File: src/rtl/imem_loader.sv
// Boot-time instruction memory loader: turns a little-endian byte stream
// (length header, then payload words) into word-aligned imem writes.
module imem_loader #(
  parameter int          DEPTH     = 1024,
  parameter logic [31:0] BASE_ADDR = 32'h0000_0000
) (
  input  logic        clk,
  input  logic        rst,
  input  logic        start_i,
  input  logic        byte_valid_i,
  input  logic [7:0]  byte_data_i,
  output logic        byte_ready_o,
  output logic        mem_we_o,
  output logic [31:0] mem_addr_o,
  output logic [31:0] mem_wdata_o,
  output logic        busy_o,
  output logic        core_hold_o,
  output logic        done_o,
  output logic        err_o,
  output logic [31:0] words_loaded_o
);

  localparam logic [2:0] IDLE  = 3'd0;
  localparam logic [2:0] LEN   = 3'd1;
  localparam logic [2:0] DATA  = 3'd2;
  localparam logic [2:0] WRITE = 3'd3;
  localparam logic [2:0] DONE  = 3'd4;
  localparam logic [2:0] ERR   = 3'd5;

  logic [2:0]  state;
  logic [1:0]  byte_cnt;
  logic [23:0] partial;
  logic [31:0] len;
  logic [31:0] word_idx;
  logic [31:0] addr_q;
  logic [31:0] wdata_q;

  logic        handshake;
  logic        last_byte;
  logic        start_ok;
  logic [31:0] assembled;
  logic [31:0] next_idx;

  // The fourth byte is never stored in partial; it is merged on the fly.
  assign handshake = byte_valid_i && byte_ready_o;
  assign last_byte = handshake && (byte_cnt == 2'd3);
  assign start_ok  = start_i && ((state == IDLE) || (state == DONE) || (state == ERR));
  assign assembled = {byte_data_i, partial};
  assign next_idx  = word_idx + 32'd1;

  always_ff @(posedge clk) begin
    if (rst) begin
      state    <= IDLE;
      byte_cnt <= 2'd0;
      partial  <= 24'd0;
      len      <= 32'd0;
      word_idx <= 32'd0;
      addr_q   <= 32'd0;
      wdata_q  <= 32'd0;
    end else begin
      if (handshake) begin
        byte_cnt <= byte_cnt + 2'd1;
        case (byte_cnt)
          2'd0:    partial[7:0]   <= byte_data_i;
          2'd1:    partial[15:8]  <= byte_data_i;
          2'd2:    partial[23:16] <= byte_data_i;
          default: ;
        endcase
      end

      case (state)
        IDLE: begin
          if (start_ok) begin
            state    <= LEN;
            byte_cnt <= 2'd0;
          end
        end
        LEN: begin
          if (last_byte) begin
            len <= assembled;
            if (assembled == 32'd0)
              state <= DONE;
            else if (assembled > 32'(DEPTH))
              state <= ERR;
            else
              state <= DATA;
          end
        end
        DATA: begin
          if (last_byte) begin
            wdata_q <= assembled;
            addr_q  <= BASE_ADDR + {word_idx[29:0], 2'b00};
            state   <= WRITE;
          end
        end
        WRITE: begin
          word_idx <= next_idx;
          state    <= (next_idx == len) ? DONE : DATA;
        end
        DONE, ERR: begin
          if (start_ok) begin
            state    <= LEN;
            byte_cnt <= 2'd0;
            word_idx <= 32'd0;
          end
        end
        default: state <= IDLE;
      endcase
    end
  end

  // Ready drops in the write cycle so only one word is ever in flight.
  assign byte_ready_o   = (state == LEN) || (state == DATA);
  assign mem_we_o       = (state == WRITE);
  assign busy_o         = (state == LEN) || (state == DATA) || (state == WRITE);
  assign core_hold_o    = busy_o;
  assign done_o         = (state == DONE);
  assign err_o          = (state == ERR);
  assign words_loaded_o = word_idx;
  assign mem_addr_o     = addr_q;
  assign mem_wdata_o    = wdata_q;

endmodule

File: config.mk
export PLATFORM = asap7
export DESIGN_NAME = imem_loader
export DESIGN_NICKNAME = d
export VERILOG_FILES = /design/src/rtl/imem_loader.sv
export SDC_FILE = /design/constraint.sdc
export NUM_CORES = 1
export LEC_CHECK = 0
export ABC_AREA = 1
export ABC_CLOCK_PERIOD_IN_PS = 500
export BUFFER_PORTS_ARGS = -buffer_cell BUFx2_ASAP7_75t_R
export CAP_MARGIN = 15
export CORE_MARGIN = 1.5
export CORE_UTILIZATION = 40
export CORNER = TC
export CTS_BUF_LIST = BUFx2_ASAP7_75t_R BUFx4_ASAP7_75t_R BUFx8_ASAP7_75t_R
export DETAILED_ROUTE_END_ITERATION = 10
export GPL_TIMING_DRIVEN = 0
export HOLD_SLACK_MARGIN = 5.0
export MAX_ROUTING_LAYER = M5
export SLEW_MARGIN = 5
export SYNTH_ARGS = -nofsm -noshare
export SYNTH_HDL_FRONTEND = slang
export SYNTH_SLANG_ARGS = --single-unit
export TNS_END_PERCENT = 20
File: constraint.sdc
# times in ps, capacitances in fF
create_clock -name clk -period 500 [get_ports clk]
set_clock_uncertainty 5 [all_clocks]
set_input_delay 75 -clock clk [delete_from_list [all_inputs] [get_ports clk]]
set_output_delay 75 -clock clk [all_outputs]
set_load 3 [all_outputs]
==> flow_summary.toml, run 1 <==
[status]
run_status = "finished clean"

[worst_setup_path]
reg2reg_to = "mem_addr_o[28]"
worst_r2r_path_depth = 12
crit_path_start = "state[2]"
endpoint = "mem_addr_o[28]"
reg2reg_setup_slack_ps = 74
crit-reg2reg-launch = "state[2]"
worstSetupStartpointType = "register"
path_max_fanout = 10
critical_path_required_ps = 563
worst_ep_arrival_time_ps = 489
cp-end-kind = "register"
criticalPathCategory = "register to register"

[cts]
cts_setup_buffers = 0
number_of_buffers_inserted_during_clock_tree_synthesis = 17
numClockSinks = 155
postCtsResizedCells = 0
cts_tree = "done"
cts-root-buf = "BUFx4"
clock_tree.htree_level_count = 4
cts_hold_buf = 0
worst_skew_pair.late_latency_ps = 80
cts_buffer_depth = 2
cts.clk_slew.worst_paths_ps = 20

[sta]
unrepaired_setup_endpoints_after_global_routing = "no"
worst_slew_margin_rel_pct = 68.6
tightestPinTransition_ps = 101
maximum_clock_rate_ghz = 2.35
worst_hold_slack_ps = 12.7
layout_worst_path_cycle_share_pct = 85.2
fin_setup_tns_ps = 0
slew_violations = 0
setup-violations-final = 0
hold_viol_final = 0
fin_crit_ps = 426

[detailed_routing]
routed_wirelength_um = 3030
post_drt_wl_per_cell_um = 2.30
number_of_nets_still_failing_antenna_checks_after_routing = 0
drt_iter0_markers = 224
avgViaCountPerCell = 6.81
post-route-drc-count = 0
detailroute.via_count = 8958
drtPass1Iterations = 4

[final_layout]
area_delta_synth_final_pct = 13.4
finalNetCount = 1185
final_cell_area_sq_um = 142
layoutNonFillerInstCount = 1315
antenna_cells = 0
layout-drive-gt1-share_pct = 34.9
mostFrequentLayoutCells = "NAND2x1 (202), INVx1 (169), BUFx2 (165), DFFHQNx1 (155), OA211x2 (119)"
mostFrequentLayoutCell = "NAND2x1"

[synth]
syn_area_per_cell_sq_um = 0.120
synthesis.yosys.warnings = 1
synthesis.instances = 1042
synth.cell_area_sq_um = 125
ys_ff_latch = 155
count_of_distinct_cell_types_in_the_synthesized_netlist = 30
synth.yosys.seq_area_share_pct = 36.1

[floorplan]
row_count = 65
die_x_um = 20.7
floorplan.die.height_um = 20.7
design.portCount = 114
floorplan.initialDensity_pct = 40.4
fp.coreArea_sq_um = 310
design.die.area_sq_um = 428

[place]
place_congestion = 0.692
place_hpwl_um = 2420
io_buffer_count = 111
placed_cell_area_sq_um = 137
dp_cells = 1284

[power]
leakage_power_nw = 144
report.power.total_w = 0.000833
power.ir.vdd_worst_mv = 3.06
powerDensity_mw_per_mm2 = 5870

[global_routing]
leftover_overflow_at_the_end_of_global_routing = 0
first_global_vias = 7943
first_pass_grt_wire_length_um = 4500
grt_use_total_pct = 11.0
grt_start_max_net_pins = 17

[job]
maxCapViolations = 0

[worst_hold_path]
worstHoldPathType = "input port to register"
worst_hold_startpoint = "rst"
## cells by family after synthesis
family / synth area share [%]
simple gates: 30.0
flops: 36.1
buf+inv: 10.3
other cells: 0.0350
compound gates: 21.5
xor+xnor: 2.05
## through the flow
| step | utilization, % | worst slack, ps |
|---|---|---|
| finish | 45.8 | 73.9 |
| global route | 45.8 | 56.0 |
| CTS | 45.8 | 75.7 |
| floorplan | - | 124 |
| global placement | 44.2 | 77.4 |
| detailed placement | 44.2 | 78.5 |
## routing by layer
metal / vias to the layer above / global-route usage, % / wire length [um]
M7: - / - / 0
M2: 4816 / 20.6 / 1340
M5: 0 / 1.43 / 48
M4: 67 / 2.31 / 223
M3: 449 / 16.7 / 1420
M1: 3626 / - / -
M6: 0 / - / 0
## critical path, stage by stage, from the launching register on
cell and delay [ps]:
DFFHQNx1 72, INVx2 22, NOR2x2 31, NAND2x1 24
AND2x2 32, INVx2 15, AND3x4 30, AND2x2 24
INVx1 14, NOR2x2 23, BUFx3 37, BUFx3 37
OA211x2 34
## worst min path at each step
| stage | end | slack [ps] | depth (start not counted) |
|---|---|---|---|
| 6_report | words_loaded_o[31] | 13 | 2 |
| 5_1_grt | words_loaded_o[31] | 10 | 2 |
| 4_1_cts | words_loaded_o[31] | 11 | 2 |
| 3_5_place_dp | mem_addr_o[6] | 70 | 2 |
| 3_3_place_gp | mem_wdata_o[21] | 70 | 2 |
| 2_1_floorplan | words_loaded_o[20] | 67 | 1 |
## synthesized netlist by cell type
library cell	instances	area (sq um)
OAI21x1	35	4.08
NAND2x1	202	17.7
OAI22x1	1	0.146
TIELOx1	1	0.0437
AO32x1	29	3.38
DFFHQNx1	155	45.2
AOI21x1	36	4.20
NOR2x1	84	7.35
BUFx6f	1	0.146
AND3x4	1	0.204
AND2x2	48	4.20
AO21x1	8	0.700
NOR3x1	14	2.25
OA21x2	5	0.510
OA211x2	119	13.9
NOR2x2	5	0.729
INVx1	169	7.39
OR3x1	4	0.350
XNOR2x2	1	0.160
XOR2x2	15	2.41
BUFx3	14	1.22
AND5x1	1	0.117
NAND3x1	14	2.25
BUFx4	1	0.102
AND3x1	9	0.787
BUFx2	53	3.86
NAND2x2	5	0.729
AND4x1	8	0.816
INVx2	3	0.175
OR2x2	1	0.0875
## where the power goes
group	total, W	switching [W]	internal (W)
logic	0.000136	0.0000795	0.0000568
registers	0.000405	0.0000179	0.000387
clock network	0.000292	0.000153	0.000139
## state kept, by name (all words and copies together), names as in the netlist
name and cells:
partial 24, mem_addr_o 30, state 3, words_loaded_o 32
mem_wdata_o 32, byte_cnt 2, len 32
## final cells by class
cell class / instances / area (sq um)
clock buffer: 20 / 3.32
tap: 130 / 3.79
timing repair buffer: 111 / 8.09
clock inverter: 11 / 1.49
tie: 2 / 0.0875
buffer: 69 / 5.34
fill: 1705 / 168
sequential: 155 / 45.2
inverter: 172 / 7.57
multi-input combinational: 645 / 67.0
Power figures use the tool's default switching activity.
==> run 2: changes to the inputs <==
Settings changed: CELL_PAD_IN_SITES_DETAIL_PLACEMENT from default to 1, CELL_PAD_IN_SITES_GLOBAL_PLACEMENT from default to 1, PLACE_DENSITY_LB_ADDON from default to 0.1.
==> flow_summary.toml, run 2 (synthesis gave the netlist of run 1 again) <==
[sta]
layout_worst_path_cycle_share_pct = 85.9
finalWorstSetupSlack_ps = 70.6
worst_slew_margin_rel_pct = 68.2
tightestPinTransition_ps = 102
setup-violations-final = 0
maximum_clock_rate_ghz = 2.33
unrepaired_setup_endpoints_after_global_routing = "no"
slew_violations = 0
fin_setup_tns_ps = 0
fin_crit_ps = 429
hold_viol_final = 0

[worst_setup_path]
crit_cells = 12
crit-reg2reg-launch = "state[2]"
crit_path_top_delay_cell = "DFFHQNx1"
path_cells = "INVx2 > NOR2x2 > NAND2x1 > AND2x2 > INVx2 > AND3x4 > AND2x2 > INVx1 > NOR2x2 > BUFx3 > BUFx3 > OA211x2"
critical_path.max_stage_delay_ps = 74
reg2reg_setup_slack_ps = 71
crit_path_start = "state[2]"
worst_r2r_path_depth = 12
path_max_fanout = 10
worst_ep_arrival_time_ps = 492
endpoint = "mem_addr_o[30]"
worstSetupStartpointType = "register"
reg2reg_to = "mem_addr_o[30]"
criticalPathCategory = "register to register"
critical_path_required_ps = 563
cp-end-kind = "register"
crit_buf_inv = 5
cell_type_group_with_the_largest_total_delay_on_the_critical_path = "simple AND/OR/NAND/NOR gates"

[detailed_routing]
detailroute.via_count = 9121
drt_iter0_markers = 166
post-route-drc-count = 0
avgViaCountPerCell = 6.93
drtPass1Iterations = 4
routed_wirelength_um = 3180
number_of_nets_still_failing_antenna_checks_after_routing = 0
post_drt_wl_per_cell_um = 2.42

[global_routing]
grt_start_max_net_pins = 17
grt_use_total_pct = 11.5
first_pass_grt_wire_length_um = 4710
first_global_vias = 8282
leftover_overflow_at_the_end_of_global_routing = 0

[cts]
cts.clk_slew.worst_paths_ps = 19
number_of_buffers_inserted_during_clock_tree_synthesis = 17
cts-root-buf = "BUFx4"
clock_tree.htree_level_count = 4
postCtsResizedCells = 0
numClockSinks = 155
cts_setup_buffers = 0
cts_tree = "done"
cts_buffer_depth = 2
worst_skew_pair.late_latency_ps = 82
cts_hold_buf = 0

[place]
placed_cell_area_sq_um = 137
place_hpwl_um = 2550
io_buffer_count = 111
place_congestion = 0.681
post_placement_worst_setup_slack_ps = 74.1

[floorplan]
floorplan.die.height_um = 20.7
floorplan.initialDensity_pct = 40.4
fp.coreArea_sq_um = 310
design.portCount = 114
row_count = 65
design.die.area_sq_um = 428
die_x_um = 20.7

[final_layout]
area_delta_synth_final_pct = 13.3
finalNetCount = 1185
antenna_cells = 0
final_cell_area_sq_um = 142
mostFrequentLayoutCells = "NAND2x1 (202), INVx1 (169), BUFx2 (165), DFFHQNx1 (155), OA211x2 (119)"
mostFrequentLayoutCell = "NAND2x1"
layout-drive-gt1-share_pct = 35.0

[power]
powerDensity_mw_per_mm2 = 5860
report.power.total_w = 0.000832
leakage_power_nw = 144
power.ir.vdd_worst_mv = 1.93

[status]
run_status = "finished clean"

[worst_hold_path]
worst_hold_startpoint = "rst"
worstHoldPathType = "input port to register"

[job]
maxCapViolations = 0
==> run 2: through the flow <==
step / hold slack [ps] / utilization, % / cells
6_report: 12.3 / 45.8 / 1316
5_1_grt: 6.51 / 45.8 / 1316
4_1_cts: 9.81 / 45.8 / 1316
3_5_place_dp: 70.6 / 44.2 / 1284
3_3_place_gp: 70.5 / 44.2 / 1284
2_1_floorplan: 67.2 / - / 1043
==> run 2: layout make-up <==
cell class | instances | area, sq um
buffer | 69 | 5.34
tap | 130 | 3.79
clock buffer | 18 | 2.97
multi-input combinational | 645 | 67.0
inverter | 172 | 7.57
timing repair buffer | 111 | 8.09
sequential | 155 | 45.2
clock inverter | 14 | 1.79
fill | 2156 | 168
tie | 2 | 0.0875
==> run 2: worst min-delay path by stage <==
| stage | slack (ps) | end | cells after the start |
|---|---|---|---|
| floorplan | 67 | words_loaded_o[20] | 1 |
| global placement | 71 | mem_wdata_o[29] | 2 |
| detailed placement | 71 | mem_addr_o[24] | 2 |
| CTS | 10 | words_loaded_o[31] | 2 |
| global route | 7 | words_loaded_o[31] | 2 |
| finish | 12 | words_loaded_o[31] | 2 |
==> run 2: report_power, final <==
part           internal, W  switching, W
clock             0.000129      0.000161
combinational    0.0000568     0.0000801
sequential        0.000387     0.0000176
==> run 2: layer usage <==
layer / global-route usage (%) / routed length, um / vias to the layer above
M1: - / - / 3627
M2: 21.2 / 1440 / 5045
M3: 17.3 / 1470 / 366
M4: 2.39 / 187 / 83
M5: 2.13 / 80 / 0
M6: - / 0 / 0
M7: - / 0 / -
==> run 3: changes to the inputs <==
Settings changed: CTS_BUF_LIST BUFx2_ASAP7_75t_R BUFx4_ASAP7_75t_R BUFx8_ASAP7_75t_R to default.
==> flow_summary.toml, run 3 (synthesis gave the netlist of run 1 again) <==
[worst_setup_path]
crit_path_top_delay_cell = "DFFHQNx1"
critical_path_required_ps = 567
crit_buf_inv = 1
crit_cells = 14
path_max_fanout = 6
worst_ep_arrival_time_ps = 497
critical_path.max_stage_delay_ps = 75
cp-end-kind = "register"
path_cells = "NOR2x1 > NAND2x1 > NOR2x2 > NAND2x1 > INVx1 > NAND2x1 > NAND3x1 > NAND2x1 > NOR2x1 > NAND2x1 > NOR2x1 > NAND2x1 > OAI21x1 > AOI21x1"
crit_path_frequent_cell = "NAND2x1"
cell_type_group_with_the_largest_total_delay_on_the_critical_path = "simple AND/OR/NAND/NOR gates"
worstSetupStartpointType = "register"
worst_r2r_path_depth = 14
criticalPathCategory = "register to register"

[worst_hold_path]
min_delay_path_depth = 2
worstHoldPathType = "input port to register"

[floorplan]
row_count = 65
design.die.area_sq_um = 428
floorplan.die.height_um = 20.7
fp.coreArea_sq_um = 310
design.portCount = 114
die_x_um = 20.7
floorplan.initialDensity_pct = 40.4

[power]
power.ir.vdd_worst_mv = 2.25
leakage_power_nw = 147
powerDensity_mw_per_mm2 = 6540

[place]
post_placement_worst_setup_slack_ps = 74.1
place_congestion = 0.681
placed_cell_area_sq_um = 137
io_buffer_count = 111
place_hpwl_um = 2550

[global_routing]
leftover_overflow_at_the_end_of_global_routing = 0
grt_use_total_pct = 11.6
first_global_vias = 8281
first_pass_grt_wire_length_um = 4730
grt_start_max_net_pins = 17

[final_layout]
area_delta_synth_final_pct = 14.8
antenna_cells = 0
post-route-util_pct = 46.4
final_cell_area_sq_um = 144
finalNetCount = 1186
layout-drive-gt1-share_pct = 35.0
mostFrequentLayoutCells = "NAND2x1 (202), INVx1 (169), BUFx2 (166), DFFHQNx1 (155), OA211x2 (119)"
mostFrequentLayoutCell = "NAND2x1"
nFillCells = 2145

[cts]
worst_skew_pair.late_latency_ps = 87
number_of_buffers_inserted_during_clock_tree_synthesis = 17
cts.clk_slew.worst_paths_ps = 19
cts_tree = "done"
numClockSinks = 155
clock_tree.htree_level_count = 4
postCtsResizedCells = 0
cts_buffer_depth = 2
cts_hold_buf = 0
cts-root-buf = "BUFx4"
cts_setup_buffers = 0

[detailed_routing]
post_drt_wl_per_cell_um = 2.43
number_of_nets_still_failing_antenna_checks_after_routing = 0
post-route-drc-count = 0
avgViaCountPerCell = 6.94
detailroute.via_count = 9146
drt_iter0_markers = 183
drtPass1Iterations = 3
routed_wirelength_um = 3210

[job]
maxCapViolations = 0

[sta]
worst_hold_slack_ps = 21.2
fin_setup_tns_ps = 0
unrepaired_setup_endpoints_after_global_routing = "no"
fin_crit_ps = 430
tightestPinTransition_ps = 101
setup-violations-final = 0
slew_violations = 0
worst_slew_margin_rel_pct = 68.5
layout_worst_path_cycle_share_pct = 86.0
maximum_clock_rate_ghz = 2.33
hold_viol_final = 0
finalWorstSetupSlack_ps = 70.1

[status]
run_status = "finished clean"
## run 3: changes by cell type in the layout (fill, tap and decap cells not counted)
cell	change
INVx2	-2
BUFx24	+3
INVx4	-3
BUFx2	+1
BUFx8	-16
BUFx10	+18
## run 3: layout make-up
cell class | instances | area [sq um] | area share, %
multi-input combinational | 645 | 67.0 | 46.6
inverter | 172 | 7.57 | 5.27
tap | 130 | 3.79 | 2.64
buffer | 69 | 5.34 | 3.71
clock buffer | 23 | 5.16 | 3.59
timing repair buffer | 112 | 8.16 | 5.68
sequential | 155 | 45.2 | 31.4
clock inverter | 9 | 1.41 | 0.984
tie | 2 | 0.0875 | 0.0609
## run 3: worst register-to-register path, delay by kind of cell, from the launching register on
kind / cells / stage delay [ps]
simple gates: 11 / 275
flops: 1 / 75
compound gates: 2 / 25
buf+inv: 1 / 36
## run 3: power breakdown
part / internal [W] / switching, W / leakage, nW
sequential: 0.000388 / 0.0000176 / 33.9
combinational: 0.0000569 / 0.0000802 / 104
clock: 0.000230 / 0.000168 / 9.14
## run 3: worst paths after layout
path | startpoint | endpoint | slack, ps
max reg2reg | words_loaded_o[4] | state[1] | 70
max | words_loaded_o[4] | state[1] | 70
min reg2reg | mem_addr_o[16] | mem_addr_o[16] | 70
min | byte_data_i[1] | partial[17] | 21
## run 3: per-stage QoR
stage | std cells | total power [W]
6_report | 1317 | 0.000941
5_1_grt | 1317 | 0.000962
4_1_cts | 1316 | 0.000944
3_5_place_dp | 1284 | 0.000556
3_3_place_gp | 1284 | 0.000556
2_1_floorplan | 1043 | 0.000525
## run 3: per-layer routing
layer	part of all wire, %	wire, um	track usage, %
M2	45	1450	21.2
M3	47	1500	17.4
M4	6.0	191	2.69
M5	2.1	67	1.85
M6	0	0	-
M7	0	0	-
